==> src/rtl/muldiv_seq.sv <==
// Sequential 8x8 multiply / divide unit that writes its two result bytes into an external register file.
// Latency: accept at edge 0, one bit per cycle in CALC (cycles 1-8), low write in cycle 9, high write plus done in cycle 10.
// Backpressure: none. start is sampled only in IDLE and ignored otherwise; busy marks the cycles in which start has no effect.
//
// Ports:
//   clk, reset           single clock; asynchronous active-low reset
//   start, op            request (op 0 = MUL, 1 = DIV), sampled in IDLE only
//   a, b                 operands (multiplicand/dividend, multiplier/divisor)
//   dst_lo, dst_hi       register-file addresses for the low and high result bytes
//   busy, done, err      status; done is a one-cycle pulse, err is valid with done
//   reg_w, reg_w_select, reg_w_line   register-file write strobe, address, data
//   zf, cf               result flags, updated with a successful done, otherwise held
//
// Build option: define MULDIV_SEQ_DIV_EN to include the restoring divider.
// Without it, op=1 always completes through the error path.

module muldiv_seq (
  input  logic       clk,
  input  logic       reset,
  input  logic       start,
  input  logic       op,
  input  logic [7:0] a,
  input  logic [7:0] b,
  input  logic [7:0] dst_lo,
  input  logic [7:0] dst_hi,
  output logic       busy,
  output logic       done,
  output logic       err,
  output logic       reg_w,
  output logic [7:0] reg_w_select,
  output logic [7:0] reg_w_line,
  output logic       zf,
  output logic       cf
);

  typedef enum logic [2:0] {
    IDLE  = 3'd0,
    CALC  = 3'd1,
    WR_LO = 3'd2,
    WR_HI = 3'd3,
    ERR   = 3'd4
  } state_t;

  state_t      state_q, state_d;
  logic [2:0]  cnt_q, cnt_d;
  // MUL: {partial product high, multiplier shifting out}; DIV: {remainder, dividend/quotient}
  logic [15:0] acc_q, acc_d;
  // Second operand held for the whole calculation: multiplicand for MUL, divisor for DIV
  logic [7:0]  opnd_q, opnd_d;
  logic        op_q, op_d;
  logic [7:0]  dst_lo_q, dst_lo_d;
  logic [7:0]  dst_hi_q, dst_hi_d;

  logic        busy_q, busy_d;
  logic        done_q, done_d;
  logic        err_q, err_d;
  logic        reg_w_q, reg_w_d;
  logic [7:0]  reg_w_select_q, reg_w_select_d;
  logic [7:0]  reg_w_line_q, reg_w_line_d;
  logic        zf_q, zf_d;
  logic        cf_q, cf_d;

  // Shift-add step, LSB of the multiplier first. The 9-bit sum keeps the carry,
  // which drops into bit 15 as the whole accumulator shifts right.
  logic [8:0]  mul_sum;
  logic [15:0] mul_step;
  logic [15:0] calc_step;
  // High when an accepted op=1 can actually be computed
  logic        div_ok;

  always_comb begin
    mul_sum  = {1'b0, acc_q[15:8]} + (acc_q[0] ? {1'b0, opnd_q} : 9'd0);
    mul_step = {mul_sum, acc_q[7:1]};
  end

`ifdef MULDIV_SEQ_DIV_EN
  // Restoring step: shift the next dividend bit into the remainder and try the subtraction.
  // The trial remainder is at most 2*divisor-1, so 9 bits hold it and the kept difference fits in 8.
  logic [8:0]  div_rem;
  logic        div_ge;
  logic [7:0]  div_diff;
  logic [15:0] div_step;

  always_comb begin
    div_rem  = {acc_q[15:8], acc_q[7]};
    div_ge   = (div_rem >= {1'b0, opnd_q});
    div_diff = div_rem[7:0] - opnd_q;
    div_step = div_ge ? {div_diff, acc_q[6:0], 1'b1}
                      : {div_rem[7:0], acc_q[6:0], 1'b0};
    calc_step = op_q ? div_step : mul_step;
    div_ok    = (b != 8'd0);
  end
`else
  always_comb begin
    calc_step = mul_step;
    div_ok    = 1'b0;
  end
`endif

  always_comb begin
    state_d        = state_q;
    cnt_d          = cnt_q;
    acc_d          = acc_q;
    opnd_d         = opnd_q;
    op_d           = op_q;
    dst_lo_d       = dst_lo_q;
    dst_hi_d       = dst_hi_q;
    busy_d         = busy_q;
    done_d         = 1'b0;
    err_d          = 1'b0;
    reg_w_d        = 1'b0;
    reg_w_select_d = reg_w_select_q;
    reg_w_line_d   = reg_w_line_q;
    zf_d           = zf_q;
    cf_d           = cf_q;

    case (state_q)
      IDLE: begin
        busy_d = 1'b0;
        if (start) begin
          op_d     = op;
          dst_lo_d = dst_lo;
          dst_hi_d = dst_hi;
          busy_d   = 1'b1;
          if (op && !div_ok) begin
            // Divide-by-zero or divider not built: complete at once, no writes
            state_d = ERR;
            done_d  = 1'b1;
            err_d   = 1'b1;
          end else begin
            state_d = CALC;
            cnt_d   = 3'd7;
            acc_d   = op ? {8'h00, a} : {8'h00, b};
            opnd_d  = op ? b : a;
          end
        end
      end

      CALC: begin
        acc_d = calc_step;
        cnt_d = (cnt_q == 3'd0) ? 3'd0 : cnt_q - 3'd1;
        if (cnt_q == 3'd0) begin
          // Last step: present the low byte straight from this step's result
          state_d        = WR_LO;
          reg_w_d        = 1'b1;
          reg_w_select_d = dst_lo_q;
          reg_w_line_d   = calc_step[7:0];
        end
      end

      WR_LO: begin
        state_d        = WR_HI;
        reg_w_d        = 1'b1;
        reg_w_select_d = dst_hi_q;
        reg_w_line_d   = acc_q[15:8];
        done_d         = 1'b1;
        zf_d           = op_q ? (acc_q[7:0] == 8'd0) : (acc_q == 16'd0);
        cf_d           = op_q ? 1'b0 : (acc_q[15:8] != 8'd0);
      end

      WR_HI: begin
        state_d = IDLE;
        busy_d  = 1'b0;
      end

      ERR: begin
        state_d = IDLE;
        busy_d  = 1'b0;
      end

      default: begin
        state_d = IDLE;
        busy_d  = 1'b0;
      end
    endcase
  end

  always_ff @(posedge clk or negedge reset) begin
    if (!reset) begin
      state_q        <= IDLE;
      cnt_q          <= 3'd0;
      acc_q          <= 16'd0;
      opnd_q         <= 8'd0;
      op_q           <= 1'b0;
      dst_lo_q       <= 8'd0;
      dst_hi_q       <= 8'd0;
      busy_q         <= 1'b0;
      done_q         <= 1'b0;
      err_q          <= 1'b0;
      reg_w_q        <= 1'b0;
      reg_w_select_q <= 8'd0;
      reg_w_line_q   <= 8'd0;
      zf_q           <= 1'b0;
      cf_q           <= 1'b0;
    end else begin
      state_q        <= state_d;
      cnt_q          <= cnt_d;
      acc_q          <= acc_d;
      opnd_q         <= opnd_d;
      op_q           <= op_d;
      dst_lo_q       <= dst_lo_d;
      dst_hi_q       <= dst_hi_d;
      busy_q         <= busy_d;
      done_q         <= done_d;
      err_q          <= err_d;
      reg_w_q        <= reg_w_d;
      reg_w_select_q <= reg_w_select_d;
      reg_w_line_q   <= reg_w_line_d;
      zf_q           <= zf_d;
      cf_q           <= cf_d;
    end
  end

  assign busy         = busy_q;
  assign done         = done_q;
  assign err          = err_q;
  assign reg_w        = reg_w_q;
  assign reg_w_select = reg_w_select_q;
  assign reg_w_line   = reg_w_line_q;
  assign zf           = zf_q;
  assign cf           = cf_q;

endmodule

==> config.mk <==
export PLATFORM = ihp-sg13g2
export DESIGN_NAME = muldiv_seq
export DESIGN_NICKNAME = d
export VERILOG_FILES = /design/src/rtl/muldiv_seq.sv
export SDC_FILE = /design/constraint.sdc
export NUM_CORES = 1
export LEC_CHECK = 0
export BUFFER_PORTS_ARGS = -buffer_cell sg13g2_buf_1
export CAP_MARGIN = 20
export CORE_MARGIN = 35
export CORE_UTILIZATION = 45
export CTS_CLUSTER_SIZE = 5
export DETAILED_ROUTE_END_ITERATION = 8
export GPL_TIMING_DRIVEN = 0
export PLACE_DENSITY = 0.67
export SLEW_MARGIN = 25
export SYNTH_ARGS = -nofsm -noshare
export SYNTH_HDL_FRONTEND = slang
export SYNTH_SLANG_ARGS = --single-unit
==> constraint.sdc <==
create_clock -name clk -period 2.7 [get_ports clk]
set_clock_uncertainty 0.1 [all_clocks]
set_input_delay 0.27 -clock clk [delete_from_list [all_inputs] [get_ports clk]]
set_output_delay 0.27 -clock clk [all_outputs]
set_load 0.05 [all_outputs]
==> ihp-sg13g2_excerpts/config.mk <==
# Excerpt of ihp-sg13g2/config.mk
# The design's config.mk overrides what is set with ?=.
export DONT_USE_CELLS += \
sg13g2_lgcp_1 \
sg13g2_sighold \
sg13g2_slgcp_1 \
sg13g2_dfrbp_2
export IO_PLACER_V ?= Metal2
export IO_PLACER_H ?= Metal3
export MIN_ROUTING_LAYER    ?= Metal2
export MAX_ROUTING_LAYER    ?= Metal5
==> ihp-sg13g2_excerpts/tech.lef <==
# Excerpt of ihp-sg13g2/lef/sg13g2_tech.lef
LAYER Metal2
  TYPE ROUTING ;
  DIRECTION VERTICAL ;
  PITCH 0.48 ;
  WIDTH 0.20 ;
END Metal2
LAYER Metal3
  TYPE ROUTING ;
  DIRECTION HORIZONTAL ;
  PITCH 0.42 ;
  WIDTH 0.20 ;
END Metal3
LAYER Metal4
  TYPE ROUTING ;
  DIRECTION VERTICAL ;
  PITCH 0.48 ;
  WIDTH 0.20 ;
END Metal4
LAYER Metal5
  TYPE ROUTING ;
  DIRECTION HORIZONTAL ;
  PITCH 0.42 ;
  WIDTH 0.20 ;
END Metal5
# Excerpt of ihp-sg13g2/lef/sg13g2_stdcell.lef
SITE CoreSite
  CLASS CORE ;
  SIZE 0.48 BY 3.78 ;
END CoreSite
==> ihp-sg13g2_excerpts/setRC.tcl <==
# Excerpt of ihp-sg13g2/setRC.tcl
# Resistance in kohm and capacitance in pF, per um of wire. Final timing uses extracted values instead.
set_layer_rc -layer Metal2 -resistance 2.53519E-03 -capacitance 1.69121E-04
set_layer_rc -layer Metal3 -resistance 1.54329E-03 -capacitance 1.82832E-04
set_layer_rc -layer Metal4 -resistance 6.31424E-04 -capacitance 1.66454E-04
set_layer_rc -layer Metal5 -resistance 6.84051E-04 -capacitance 8.57431E-05
set_wire_rc -signal -resistance 2.07259E-03 -capacitance 1.73072E-04
set_wire_rc -clock -resistance 2.48603E-03 -capacitance 1.44812E-04
==> ihp-sg13g2_excerpts/cells.lib <==
/* An excerpt, not the whole library; the values are those that the flow read. Cells: for some kinds
   of gate, the type with the most total area after synthesis (run 1). Some cells of the worst setup
   path after layout (run 1) are included. Delay tables are given for some arcs of that path, cut to
   the rows and columns near its slews and loads. Where several tables fit an arc's edges, the
   slowest sets its delay; tables that set no delay on this path are left out. The other tables are
   samples, cut to their first index points. Everything else is left out. */
/* ihp-sg13g2/lib/sg13g2_stdcell_typ_1p20V_25C.lib */
library (sg13g2_stdcell_typ_1p20V_25C) {
  delay_model : table_lookup;
  capacitive_load_unit (1,pf);
  leakage_power_unit : "1pW";
  time_unit : "1ns";
  voltage_unit : "1V";
  nom_temperature : 25;
  nom_voltage : 1.2;
  operating_conditions (sg13g2_stdcell_typ_1p20V_25C) {
    process : 1;
    temperature : 25;
    voltage : 1.2;
  }
  power_lut_template (POWER_7x7ds1) {
    variable_1 : input_transition_time;
    variable_2 : total_output_net_capacitance;
  }
  lu_table_template (TIMING_DELAY_7x7ds1) {
    variable_1 : input_net_transition;
    variable_2 : total_output_net_capacitance;
  }
  power_lut_template (passive_POWER_7x1ds1) {
    variable_1 : input_transition_time;
  }
  cell (sg13g2_a21oi_2) {
    area : 14.5152;
    pin (Y) {
      direction : "output";
      function : "!((A1*A2)+B1)";
      timing () {
        related_pin : "B1";
        timing_sense : negative_unate;
        timing_type : combinational;
        when : "(A1 * !A2)";
        cell_rise (TIMING_DELAY_7x7ds1) {
          index_1 ("0.0186, 0.0966, 0.174, 0.3294");
          index_2 ("0.001, 0.0468");
          values ( \
            "0.0401992, 0.177198", \
            "0.0660543, 0.212434", \
            "0.0811689, 0.246335", \
            "0.101726, 0.305888" \
          );
        }
      }
    }
    pin (A1) {
      direction : "input";
      capacitance : 0.00581304;
      rise_capacitance : 0.00575811;
      fall_capacitance : 0.00586796;
    }
    pin (A2) {
      direction : "input";
      capacitance : 0.00608028;
      rise_capacitance : 0.00617136;
      fall_capacitance : 0.0059892;
    }
    pin (B1) {
      direction : "input";
      capacitance : 0.00564011;
      rise_capacitance : 0.00578165;
      fall_capacitance : 0.00549856;
    }
  }
  cell (sg13g2_and2_1) {
    area : 9.072;
    pin (X) {
      direction : "output";
      function : "(A*B)";
      timing () {
        related_pin : "B";
        timing_sense : positive_unate;
        timing_type : combinational;
        cell_fall (TIMING_DELAY_7x7ds1) {
          index_1 ("0.0186, 0.0966");
          index_2 ("0.001, 0.0234");
          values ( \
            "0.0614448, 0.117965", \
            "0.0973659, 0.155017" \
          );
        }
      }
    }
    pin (A) {
      direction : "input";
      capacitance : 0.00254256;
      rise_capacitance : 0.00254437;
      fall_capacitance : 0.00254074;
    }
    pin (B) {
      direction : "input";
      capacitance : 0.00253612;
      rise_capacitance : 0.0025895;
      fall_capacitance : 0.00248274;
    }
  }
  cell (sg13g2_buf_2) {
    area : 9.072;
    pin (X) {
      direction : "output";
      function : "A";
      timing () {
        related_pin : "A";
        timing_sense : positive_unate;
        timing_type : combinational;
        cell_rise (TIMING_DELAY_7x7ds1) {
          index_1 ("0.0966, 0.174");
          index_2 ("0.001, 0.0468");
          values ( \
            "0.0935084, 0.164723", \
            "0.117733, 0.190429" \
          );
        }
      }
    }
    pin (A) {
      direction : "input";
      capacitance : 0.00261926;
      rise_capacitance : 0.002663;
      fall_capacitance : 0.00257552;
    }
  }
  cell (sg13g2_dfrbpq_1) {
    area : 48.9888;
    cell_leakage_power : 510.516;
    pin (Q) {
      direction : "output";
      function : "IQ";
      timing () {
        related_pin : "CLK";
        timing_sense : non_unate;
        timing_type : rising_edge;
        cell_rise (TIMING_DELAY_7x7ds1) {
          index_1 ("0.0186, 0.0966, 0.174");
          index_2 ("0.0234, 0.039, 0.0648");
          values ( \
            "0.221556, 0.264872, 0.336742", \
            "0.259702, 0.303134, 0.374646", \
            "0.28525, 0.328671, 0.400172" \
          );
        }
      }
    }
    pin (CLK) {
      direction : "input";
      capacitance : 0.00276968;
      rise_capacitance : 0.00296935;
      fall_capacitance : 0.00253673;
      internal_power () {
        rise_power (passive_POWER_7x1ds1) {
          index_1 ("0.0186, 0.0966, 0.174");
          values ( \
            "0.0110468, 0.0106605, 0.0106869" \
          );
        }
      }
    }
    pin (D) {
      direction : "input";
      capacitance : 0.00141962;
      rise_capacitance : 0.00140953;
      fall_capacitance : 0.00142972;
    }
    pin (RESET_B) {
      direction : "input";
      capacitance : 0.00508666;
      rise_capacitance : 0.00509659;
      fall_capacitance : 0.00507838;
    }
    ff (IQ,IQN) {
      clear : "RESET_B'";
      clocked_on : "CLK";
      next_state : "D";
    }
  }
  cell (sg13g2_mux2_1) {
    area : 18.144;
    cell_leakage_power : 246.339;
    pin (X) {
      direction : "output";
      function : "(!S*A0)+(S*A1)";
      timing () {
        related_pin : "S";
        timing_sense : negative_unate;
        timing_type : combinational;
        when : "(A0 * !A1)";
        cell_fall (TIMING_DELAY_7x7ds1) {
          index_1 ("0.174, 0.3294, 0.6408");
          index_2 ("0.001, 0.0234, 0.039");
          values ( \
            "0.193266, 0.259153, 0.295551", \
            "0.223782, 0.289763, 0.326061", \
            "0.268417, 0.334422, 0.370815" \
          );
        }
      }
      internal_power () {
        related_pin : "S";
        rise_power (POWER_7x7ds1) {
          index_1 ("0.0186, 0.0966");
          index_2 ("0.001, 0.0234");
          values ( \
            "0.00907677, 0.00945737", \
            "0.00898543, 0.00934673" \
          );
        }
      }
    }
    pin (A0) {
      direction : "input";
      capacitance : 0.00278055;
      rise_capacitance : 0.00282301;
      fall_capacitance : 0.00273808;
    }
    pin (A1) {
      direction : "input";
      capacitance : 0.00288461;
      rise_capacitance : 0.0029269;
      fall_capacitance : 0.00284232;
    }
    pin (S) {
      direction : "input";
      capacitance : 0.00505031;
      rise_capacitance : 0.00509659;
      fall_capacitance : 0.00500403;
    }
  }
  cell (sg13g2_o21ai_1) {
    area : 9.072;
    cell_leakage_power : 126.64;
    pin (Y) {
      direction : "output";
      function : "!((A1+A2)*B1)";
    }
    pin (A1) {
      direction : "input";
      capacitance : 0.00337155;
      rise_capacitance : 0.00346418;
      fall_capacitance : 0.00327892;
    }
    pin (A2) {
      direction : "input";
      capacitance : 0.0033406;
      rise_capacitance : 0.00352754;
      fall_capacitance : 0.00315366;
    }
    pin (B1) {
      direction : "input";
      capacitance : 0.00320963;
      rise_capacitance : 0.00329962;
      fall_capacitance : 0.00311964;
    }
  }
}
# ---- After elaboration in Yosys (flattened, before gate mapping)
# Cells that the tools add are included.
dict set report word_totals {
  ff_bits 69
  output_inout_bits 22
}
dict set report op_classes {
  muxes 26
  reduce_logical 13
  n_bitwise 1
  eq_ne 5
  n_addsub 2
}
# operator n
set op_table {}
lappend op_table {{$mux 16} 2}
lappend op_table {{$pmux 16 s2} 1}
lappend op_table {{$pmux 8 s2} 2}
lappend op_table {{$mux 8} 3}
lappend op_table {{$mux 3} 6}
lappend op_table {{$logic_not 16->1} 1}
lappend op_table {{$add 8x8->9} 1}
lappend op_table {{$pmux 3 s3} 1}
lappend op_table {{$logic_not 8->1} 1}
lappend op_table {{$reduce_bool 8->1} 1}
lappend op_table {{$mux 1} 7}
lappend op_table {{$logic_not 3->1} 2}
lappend op_table {{$ne 2x2->1 const B} 3}
lappend op_table {{$pmux 1 s2} 3}
lappend op_table {{$pmux 3 s2} 1}
lappend op_table {{$reduce_and 2->1} 3}
lappend op_table {{$reduce_and 3->1} 2}
lappend op_table {{$reduce_bool 2->1} 2}
lappend op_table {{$eq 3x1->1 const B} 1}
lappend op_table {{$eq 3x2->1 const B} 1}
lappend op_table {{$sub 3x1->3 const B} 1}
lappend op_table {{$reduce_or 2->1} 1}
lappend op_table {{$not 1->1} 1}

# ---- Longest topological paths before layout
# Gate-level depths: netlist (run 1).
dict set report logic_depth {
  ltp_word 4
  ltp_mapped 7
  ltp_nobuf 6
}

# ---- Worst setup path before layout (run 1)
# OpenSTA, ideal clock, no wires.
dict set report synth_path {
  kind {reg-to-reg}
  startpoint {reg acc_q[10]}
  endpoint {reg acc_q[14]}
  stages_incl_launch_ff 8
  arrival_ns 0.928
  setup_ns 0.128
  slack_ns 1.544
  required_ns 2.472
  synth_period_minus_slack_ns 1.156
  cell_sequence {dfrbpq_1 buf_16 o21ai_1 nor2_1 nor4_2 o21ai_1 xnor2_1 o21ai_1}
}
dict set report synth_between {
  elab_chain_len 2
}
# element line_no
set synth_lines {}
lappend synth_lines {{from (decl)} 47} ;# logic [15:0] acc_q, acc_d;
lappend synth_lines {{from (signal assigned)} 182} ;# acc_q <= 16'd0;
lappend synth_lines {{from (signal assigned)} 198} ;# acc_q <= acc_d;
lappend synth_lines {{$add 8x8->9} 72} ;# mul_sum = {1'b0, acc_q[15:8]} + (acc_q[0] ? {1'b0, opnd_q} : 9'd0);
lappend synth_lines {{$pmux 16 s2} 117} ;# case (state_q)
# No other way between the ends.
# A chain may end at the register's enable or synchronous reset.

# ---- Worst setup path in the final report (run 1)
dict set report layout_path {
  startpoint {reg state_q[0]}
  endpoint {reg reg_w_select_q[4] (netlist: reg_w_select[4])}
}
dict set report layout_between {
  elab_chain_len 3
  elab_cells_between_ends 6
  classes_between {eq/ne: 3; mux: 1; reduce/logical: 2}
}
# element line_no
set layout_lines {}
lappend layout_lines {{from (decl)} 44} ;# state_t state_q, state_d;
lappend layout_lines {{from (signal assigned)} 196} ;# state_q <= state_d;
lappend layout_lines {{$eq 3x1->1 or $eq 3x2->1 (tied branches)} 117}
lappend layout_lines {{$ne 2x2->1 (no source line) or $reduce_bool 2->1 (tied branches)} n/a}
lappend layout_lines {{$reduce_and 2->1 (no source line)} n/a}
lappend layout_lines {{to (signal assigned)} 207} ;# reg_w_select_q <= reg_w_select_d;
lappend layout_lines {{to (decl)} 58} ;# logic [7:0] reg_w_select_q, reg_w_select_d;
# Parallel ways exist; a longest one is shown, timed or not.

# ---- Cells and area after synthesis (run 1), for the excerpt's cell types
# cell n area_um2
set synth_cell_usage {}
lappend synth_cell_usage {dfrbpq_1 69 3380.2}
lappend synth_cell_usage {mux2_1 47 852.8}
lappend synth_cell_usage {o21ai_1 35 317.5}
lappend synth_cell_usage {and2_1 5 45.4}
lappend synth_cell_usage {buf_2 5 45.4}
lappend synth_cell_usage {a21oi_2 1 14.5}
lappend synth_cell_usage {{types not in the excerpt (28)} 172 1672.8}
lappend synth_cell_usage {total 334 6328.5}

# ---- Cell delays on the worst setup path of the routed design (run 1)
# Loads are pin plus wire capacitance. Wire resistance can move a delay away from a plain table lookup.
dict set report layout_path_start {
  kind {reg-to-reg}
  launch_clk_at_ns 0.3294
}
# cell arc edges wire_delay_in_ns input_slew_ns fanout load_cap_pF arc_delay_ns out_arrival_ns
set layout_arcs {}
lappend layout_arcs {dfrbpq_1 {CLK to Q} {rise to rise} 0.0000 0.0326 5 0.0242 0.2303 0.5597}
lappend layout_arcs {nor2_1 {A to Y} {rise to fall} 0.0006 0.1042 3 0.0120 0.0891 0.6494}
lappend layout_arcs {and2_1 {B to X} {fall to fall} 0.0001 0.0613 1 0.0030 0.0862 0.7357}
lappend layout_arcs {buf_1 {A to X} {fall to fall} 0.0000 0.0220 5 0.0358 0.1370 0.8727}
lappend layout_arcs {a21oi_2 {B1 to Y} {fall to rise} 0.0002 0.1161 5 0.0330 0.1750 1.0480}
lappend layout_arcs {buf_2 {A to X} {rise to rise} 0.0009 0.1660 3 0.0185 0.1429 1.1918}
lappend layout_arcs {buf_1 {A to X} {rise to rise} 0.0000 0.0523 8 0.0655 0.2468 1.4386}
lappend layout_arcs {mux2_1 {S to X} {rise to fall} 0.0011 0.2704 1 0.0041 0.2214 1.6611}
dict set report layout_capture {
  arrival_ns 1.6612
  required_ns 2.8102
  slack_ns 1.1490
}

==> results of run 1 <==
cells by family (layout without fill, tap and decap cells):
logic type      Yosys count  in the layout
compound gates           56             56
xor+xnor                 14             14
buf+inv                  33            148
flops                    69             69
mux                      48             48
simple gates            114            114
per-stage QoR:
step,cells,hold WS (ns)
final,449,0.0261
after global routing,449,0.000405
after CTS,448,0.00588
after detailed placement,420,0.170
after global placement,391,0.155
after floorplan,334,0.145
flip-flops by register name (all words and copies together) (netlist names):
| register | flops |
|---|---|
| reg_w | 1 |
| dst_lo_q | 8 |
| cnt_q | 3 |
| opnd_q | 8 |
| acc_q | 16 |
| op_q | 1 |
| reg_w_select | 8 |
| state_q | 3 |
| err | 1 |
| reg_w_line | 8 |
| done | 1 |
| cf | 1 |
| busy | 1 |
| dst_hi_q | 8 |
| zf | 1 |
cells in the mapped netlist (all sizes together) (6+ instances only):
cell type	n
nand2	27
a21oi	13
nand3	11
o21ai	35
nor3	8
inv	12
nor4	7
and2	6
nor2	37
mux2	48
nand4	7
dfrbpq	69
xnor2	9
buf	21
what timing repair did:
action	4_1_cts	5_1_grt
gates resized for setup	0	0
hold endpoints to repair	0	1
hold buffers	0	1
layout make-up:
cell class              instances  share of cell area, %
clock inverters                11                  0.807
plain buffers                  21                   3.81
repair buffers                 87                   8.63
inverters                      12                  0.905
flip-flops and latches         69                   45.6
multi-input cells             232                   35.0
clock buffers                  17                   5.28
worst reg2reg max path, stage delays in order (launching register included):
cell      delay [ns]
dfrbpq_1        0.23
nor2_1          0.09
and2_1          0.09
buf_1           0.14
a21oi_2         0.18
buf_2           0.14
buf_1           0.25
mux2_1          0.22
power breakdown:
part | switching, mW | internal (mW) | total [mW]
logic | 0.978 | 0.760 | 1.74
registers | 0.231 | 2.06 | 2.29
clock network | 0.300 | 0.458 | 0.758
per-layer routing:
layer	vias to the layer above	track usage (%)	share of wire, %	wire (µm)
Metal5	-	0	0.26	35
Metal4	6	0	2.2	290
Metal3	52	8.62	45	6090
Metal2	1269	12.5	52	7020
Metal1	1439	-	-	-
final timing paths:
path                              endpoint  cells after the start
setup / recovery           reg_w_select[4]                      7
hold / removal                   opnd_q[5]                      2
setup reg to reg           reg_w_select[4]                      7
hold reg to reg                 state_q[0]                      1
max in group asynchronous         acc_q[7]                      4
min in group asynchronous        opnd_q[2]                      2
==> reports/results.tsv, run 1 <==
metric	value	unit
Via Count	2766	
core area	13400	µm²
CP Buf/Inv Count	3	
first-pass GRT wire length	20800	µm
final WL	13400	µm
via/cell ratio	6.16	
Starting DRT DRC Count	131	
max-fanout violation count	1	
initial antenna violation count	0	
simple-gate share of the synthesized area	15.5	%
ant diodes	0	
CP Class	flip-flop to flip-flop	
setup_tns	0	ns
Tcrit/Tclk final	57.4	%
CP peak stage delay	0.25	ns
DRC	0	
CTS tree	built	
synthesized area	6330	µm²
post-synthesis cell count	334	
Post-DP Area	6950	µm²
Die X	189	µm
kind of start point of the critical path	flip-flop	
Worst EP required	2.81	ns
top post-synthesis cells by area	dfrbpq_1, mux2_1, o21ai_1	
Ys Warns	1	
worst path cell trace	nor2_1 > and2_1 > buf_1 > a21oi_2 > buf_2 > buf_1 > mux2_1	
fill cell count	763	
row cnt	30	
Primary FF master, synth	dfrbpq_1	
peak fanout along the critical path	8	
number of distinct library cells after synthesis	34	
min-delay worst type	primary input to flip-flop	
WL per Instance	29.9	µm
Worst EP arrival	1.66	ns
Clk pin slew, worst setup/hold paths	0.03	ns
Hold Startpoint	a[5]	
Top delay family on crit path	buffers and inverters	
Detail Route Antenna Nets	0	
share of cells above drive strength 1	7.80	%
Setup Fix Bufs, Post-CTS	0	
final hold vios	0	
Worst setup EP type	flip-flop	
Post-Layout Inst Area	7420	µm²
Port Buf Inserts	57	
Num CTS Buffers	17	
Multi-input gate area	2600	µm²
unrepaired setup endpoints after global routing	false	
Synth Register Bits	69	
synthesized area per cell	18.9	µm²
die height	189	µm
violated checks	fanout limit	
sequential fraction of the synthesis area	53.4	%
clk buf depth	2	
leading cell type in the layout, fill and taps excluded	buf_1	
# Taps	0	
worst skew pair latency	0.33	ns
relative slew slack	88.7	%
status	finished with violations	
Initial Utilization	47.3	%
clk sink count	69	
r2r setup slk	1.15	ns
Top cell by count, worst path	buf_1	
xor/xnor share of the synthesized area	3.21	%
I/O pin count	58	
grt ovf	0	
Storage cell area	3380	µm²
cell accounting for the most synthesized area	dfrbpq_1	
Final Total Pwr	4.79	mW
Slew @ Worst Pin	0.283	ns
pwr dens	645	nW/µm²
setup ws final	1.15	ns
largest family of logic cells by synthesized area	simple AND/OR/NAND/NOR gates	
Setup crit start	state_q[0]	
DRT Pass-1 Iters	5	
root buffer cell	buf_4	
largest net degree at the start of global routing	17	
worst vdd ir	6360	µV
Net Count, Synth	370	
Area growth syn-to-layout	17.3	%
fin crit period	1.55	ns
P_leak	412	nW
Final GP Congestion	0.512	
nets	476	
Final setup viols	0	
Crit-path slowest cell	buf_1	
compound-gate portion of the synthesized area	8.54	%
Placement Setup Slack	1.14	ns
post-synthesis mux area share	13.8	%
Max Slew Vio Count	0	
maximum clock rate	645	MHz
Tot GR Track Use	5.18	%
Layout Utilization	55.4	%
number of H-tree levels	4	
vias in the first global route	2906	
Max-cap violations	0	
die area	35600	µm²
FF-to-FF Start	state_q[0]	
hpwl dp	10800	µm
most frequent cells in the layout	buf_1, dfrbpq_1, mux2_1	
Synth top area share	53.4	%
Power figures use the tool's default switching activity.
==> run 2, diff against run 1 <==
ABC_AREA = 1   (was unset)
PLACE_DENSITY = 0.68   (was 0.67)
clock period = 1.62 ns   (was 2.7 ns; I/O delays follow)
==> run 2 against run 1 <==
Compared with the run above:
- the run still ends with fanout limit unresolved
- fmax grew 3.2%
- synthesized cell count shrank 1.8%
- first-iteration DRC count is the same
- hold slack gained 0.090 ns
- utilization grew 4.1 points
- non-clock buffer count grew 26
- critical path depth grew 9
- sequential share of layout area grew 0.59 points
- count of clock-buffer cells in the layout is the same
- critical endpoint is now acc_q[14]
- largest cell class unchanged
- largest power group unchanged
==> reports/results.tsv, run 2 <==
metric	value	unit	change
status	finished with violations		
violated checks	fanout limit		
largest register by flop count	acc_q		
pwr dens	952	nW/µm²	+47%
Initial Utilization	46.3	%	-0.96 points
Top cell by count, worst path	nand2_2		
clk sink count	69		unchanged
most frequent cells in the layout	buf_1, dfrbpq_1, nor2_1		
commonest cells in the netlist	dfrbpq_1, nor2_1, a21oi_1		
Storage cell area	3380	µm²	unchanged
Area growth syn-to-layout	28.5	%	
grt ovf	0		unchanged
Tot GR Track Use	5.19	%	about the same
Multi-input gate area	2030	µm²	-22%
Max Slew Vio Count	0		unchanged
Worst setup EP type	flip-flop		
nets	501		+5.3%
Net Count, Synth	364		-1.6%
hpwl dp	9670	µm	-10%
CTS tree	built		
CP Class	flip-flop to flip-flop		
root buffer cell	buf_4		
DRT Pass-1 Iters	4		-1
Worst EP arrival	1.62	ns	-0.04 ns
I/O pin count	58		unchanged
maximum clock rate	665	MHz	+3.2%
Ys Warns	1		unchanged
CP Buf/Inv Count	1		-2
core area	12300	µm²	-8.0%
synthesized area per cell	17.4	µm²	-8.3%
CP peak stage delay	0.19	ns	-0.06 ns
cell accounting for the most synthesized area	dfrbpq_1		
Top delay family on crit path	simple AND/OR/NAND/NOR gates		
Via Count	2765		-0.036%
worst skew pair latency	0.33	ns	about the same
number of distinct library cells after synthesis	21		-38%
DRC	0		unchanged
final hold vios	0		unchanged
fin cells	474		+5.6%
post-synthesis cell count	328		-1.8%
Post-DP Area	6300	µm²	-9.3%
count leader, synth	dfrbpq_1		
Die X	183	µm	-3.2%
relative slew slack	89.6	%	+0.93 points
setup_tns	0	ns	unchanged
row cnt	29		-3.3%
number of H-tree levels	4		unchanged
Synth top area share	59.3	%	+5.9 points
top post-synthesis cells by area	dfrbpq_1, a21oi_1, nor2_1		
fin crit period	1.50	ns	-0.0475 ns
Crit-path slowest cell	dfrbpq_1		
Worst EP required	1.73	ns	-1.08 ns
fill cell count	642		-16%
vias in the first global route	2878		-0.96%
synthesized area	5700	µm²	-9.9%
Layout Utilization	59.5	%	+4.1 points
P_leak	360	nW	-13%
Primary FF master, synth	dfrbpq_1		
Post-Layout Inst Area	7330	µm²	-1.3%
Placement Setup Slack	-0.0588	ns	-1.20 ns
Clk pin slew, worst setup/hold paths	0.03	ns	about the same
Final Total Pwr	6.97	mW	+46%
clk buf depth	2		unchanged
# Taps	0		unchanged
first-pass GRT wire length	19500	µm	-6.2%
die height	183	µm	-3.2%
share of cells above drive strength 1	6.96	%	-0.83 points
Synth Register Bits	69		unchanged
WL per Instance	26.7	µm	-11%
Final setup viols	0		unchanged
Final GP Congestion	0.493		-3.7%
worst path cell trace	buf_8 > nand3_1 > o21ai_1 > nand2_2 > nand2_2 > nand2_2 > nand2_2 > nand2_2 > nand2_2 > nand2_2 > nand2_2 > nand2_2 > nand2_2 > nand2_1 > nand3_1 > nand2_1		
kind of start point of the critical path	flip-flop		
Tcrit/Tclk final	92.8	%	+35 points
ant diodes	0		unchanged
worst vdd ir	14600	µV	+130%
Port Buf Inserts	57		unchanged
peak fanout along the critical path	8		unchanged
max-fanout violation count	1		unchanged
max reg flops	16		unchanged
via/cell ratio	5.83		-5.3%
Starting DRT DRC Count	131		unchanged
die area	33300	µm²	-6.3%
min-delay worst type	primary input to asynchronous set/reset pin		
Max-cap violations	0		unchanged
leading cell type in the layout, fill and taps excluded	buf_1		
Placed Instances	411		-2.1%
WHS	0.116	ns	+0.0898 ns
final WL	12600	µm	-5.9%
sequential fraction of the synthesis area	59.3	%	+5.9 points
unrepaired setup endpoints after global routing	false		
Num CTS Buffers	17		unchanged
Slew @ Worst Pin	0.260	ns	-0.0234 ns
largest net degree at the start of global routing	17		unchanged
initial antenna violation count	0		unchanged
Detail Route Antenna Nets	0		unchanged
setup ws final	0.116	ns	-1.03 ns
## run 2: cell types whose count changed in the layout (fill, tap and decap cells not counted), sizes merged, moves of 12 or more
cell	delta
mux2	-31
nor2	+15
o21ai	-12
a21oi	+31
dlygate4sd3	+33
inv	+17
nand2	+12
## run 2: power by group
part,switching (mW),internal [mW]
logic,1.35,0.769
clock network,0.478,0.763
registers,0.273,3.34
total,2.10,4.87
## run 2: kinds of logic (layout without fill, tap and decap cells)
logic type	after synthesis	count (layout)	share of synthesized area, %
AOI/OAI and AO/OA	78	78	13.2
buffers and inverters	45	191	5.22
muxes	17	17	5.41
and+or+nand+nor	119	119	16.9
DFF	69	69	59.3
## run 2: path summary, 6_finish.rpt
| path | from | end | slack, ns | cells past startpoint |
|---|---|---|---|---|
| max | acc_q[0] | acc_q[14] | 0.12 | 16 |
| max in group asynchronous | reset | acc_q[1] | 0.74 | 4 |
| min reg2reg | dst_hi_q[3] | dst_hi_q[3] | 0.20 | 2 |
| min | reset | reg_w_select[1] | 0.12 | 2 |
| min in group clk | dst_hi_q[3] | dst_hi_q[3] | 0.20 | 2 |
| max reg2reg | acc_q[0] | acc_q[14] | 0.12 | 16 |
## run 2: what timing repair did
item / in CTS / in global routing
hold endpoints to repair: 36 / 0
setup endpoints to repair: 8 / 12
setup buffers: 1 / 0
gates resized for setup: 0 / 4
hold buffers: 34 / 0
pin swaps: 0 / 0
## run 2: per-layer routing
layer | vias to the layer above | GRT usage, % | routed length, µm
Metal4 | 3 | 0 | 398
Metal3 | 58 | 7.93 | 5500
Metal1 | 1447 | - | -
Metal5 | - | 0 | 31
Metal2 | 1257 | 13.4 | 6710
## run 2: area by class of cell
cell class,count,area share [%]
timing repair buffer,118,15.9
buffer,16,1.93
multi-input combinational,214,27.7
clock buffer,17,5.35
inverter,29,2.15
sequential,69,46.1
clock inverter,11,0.817
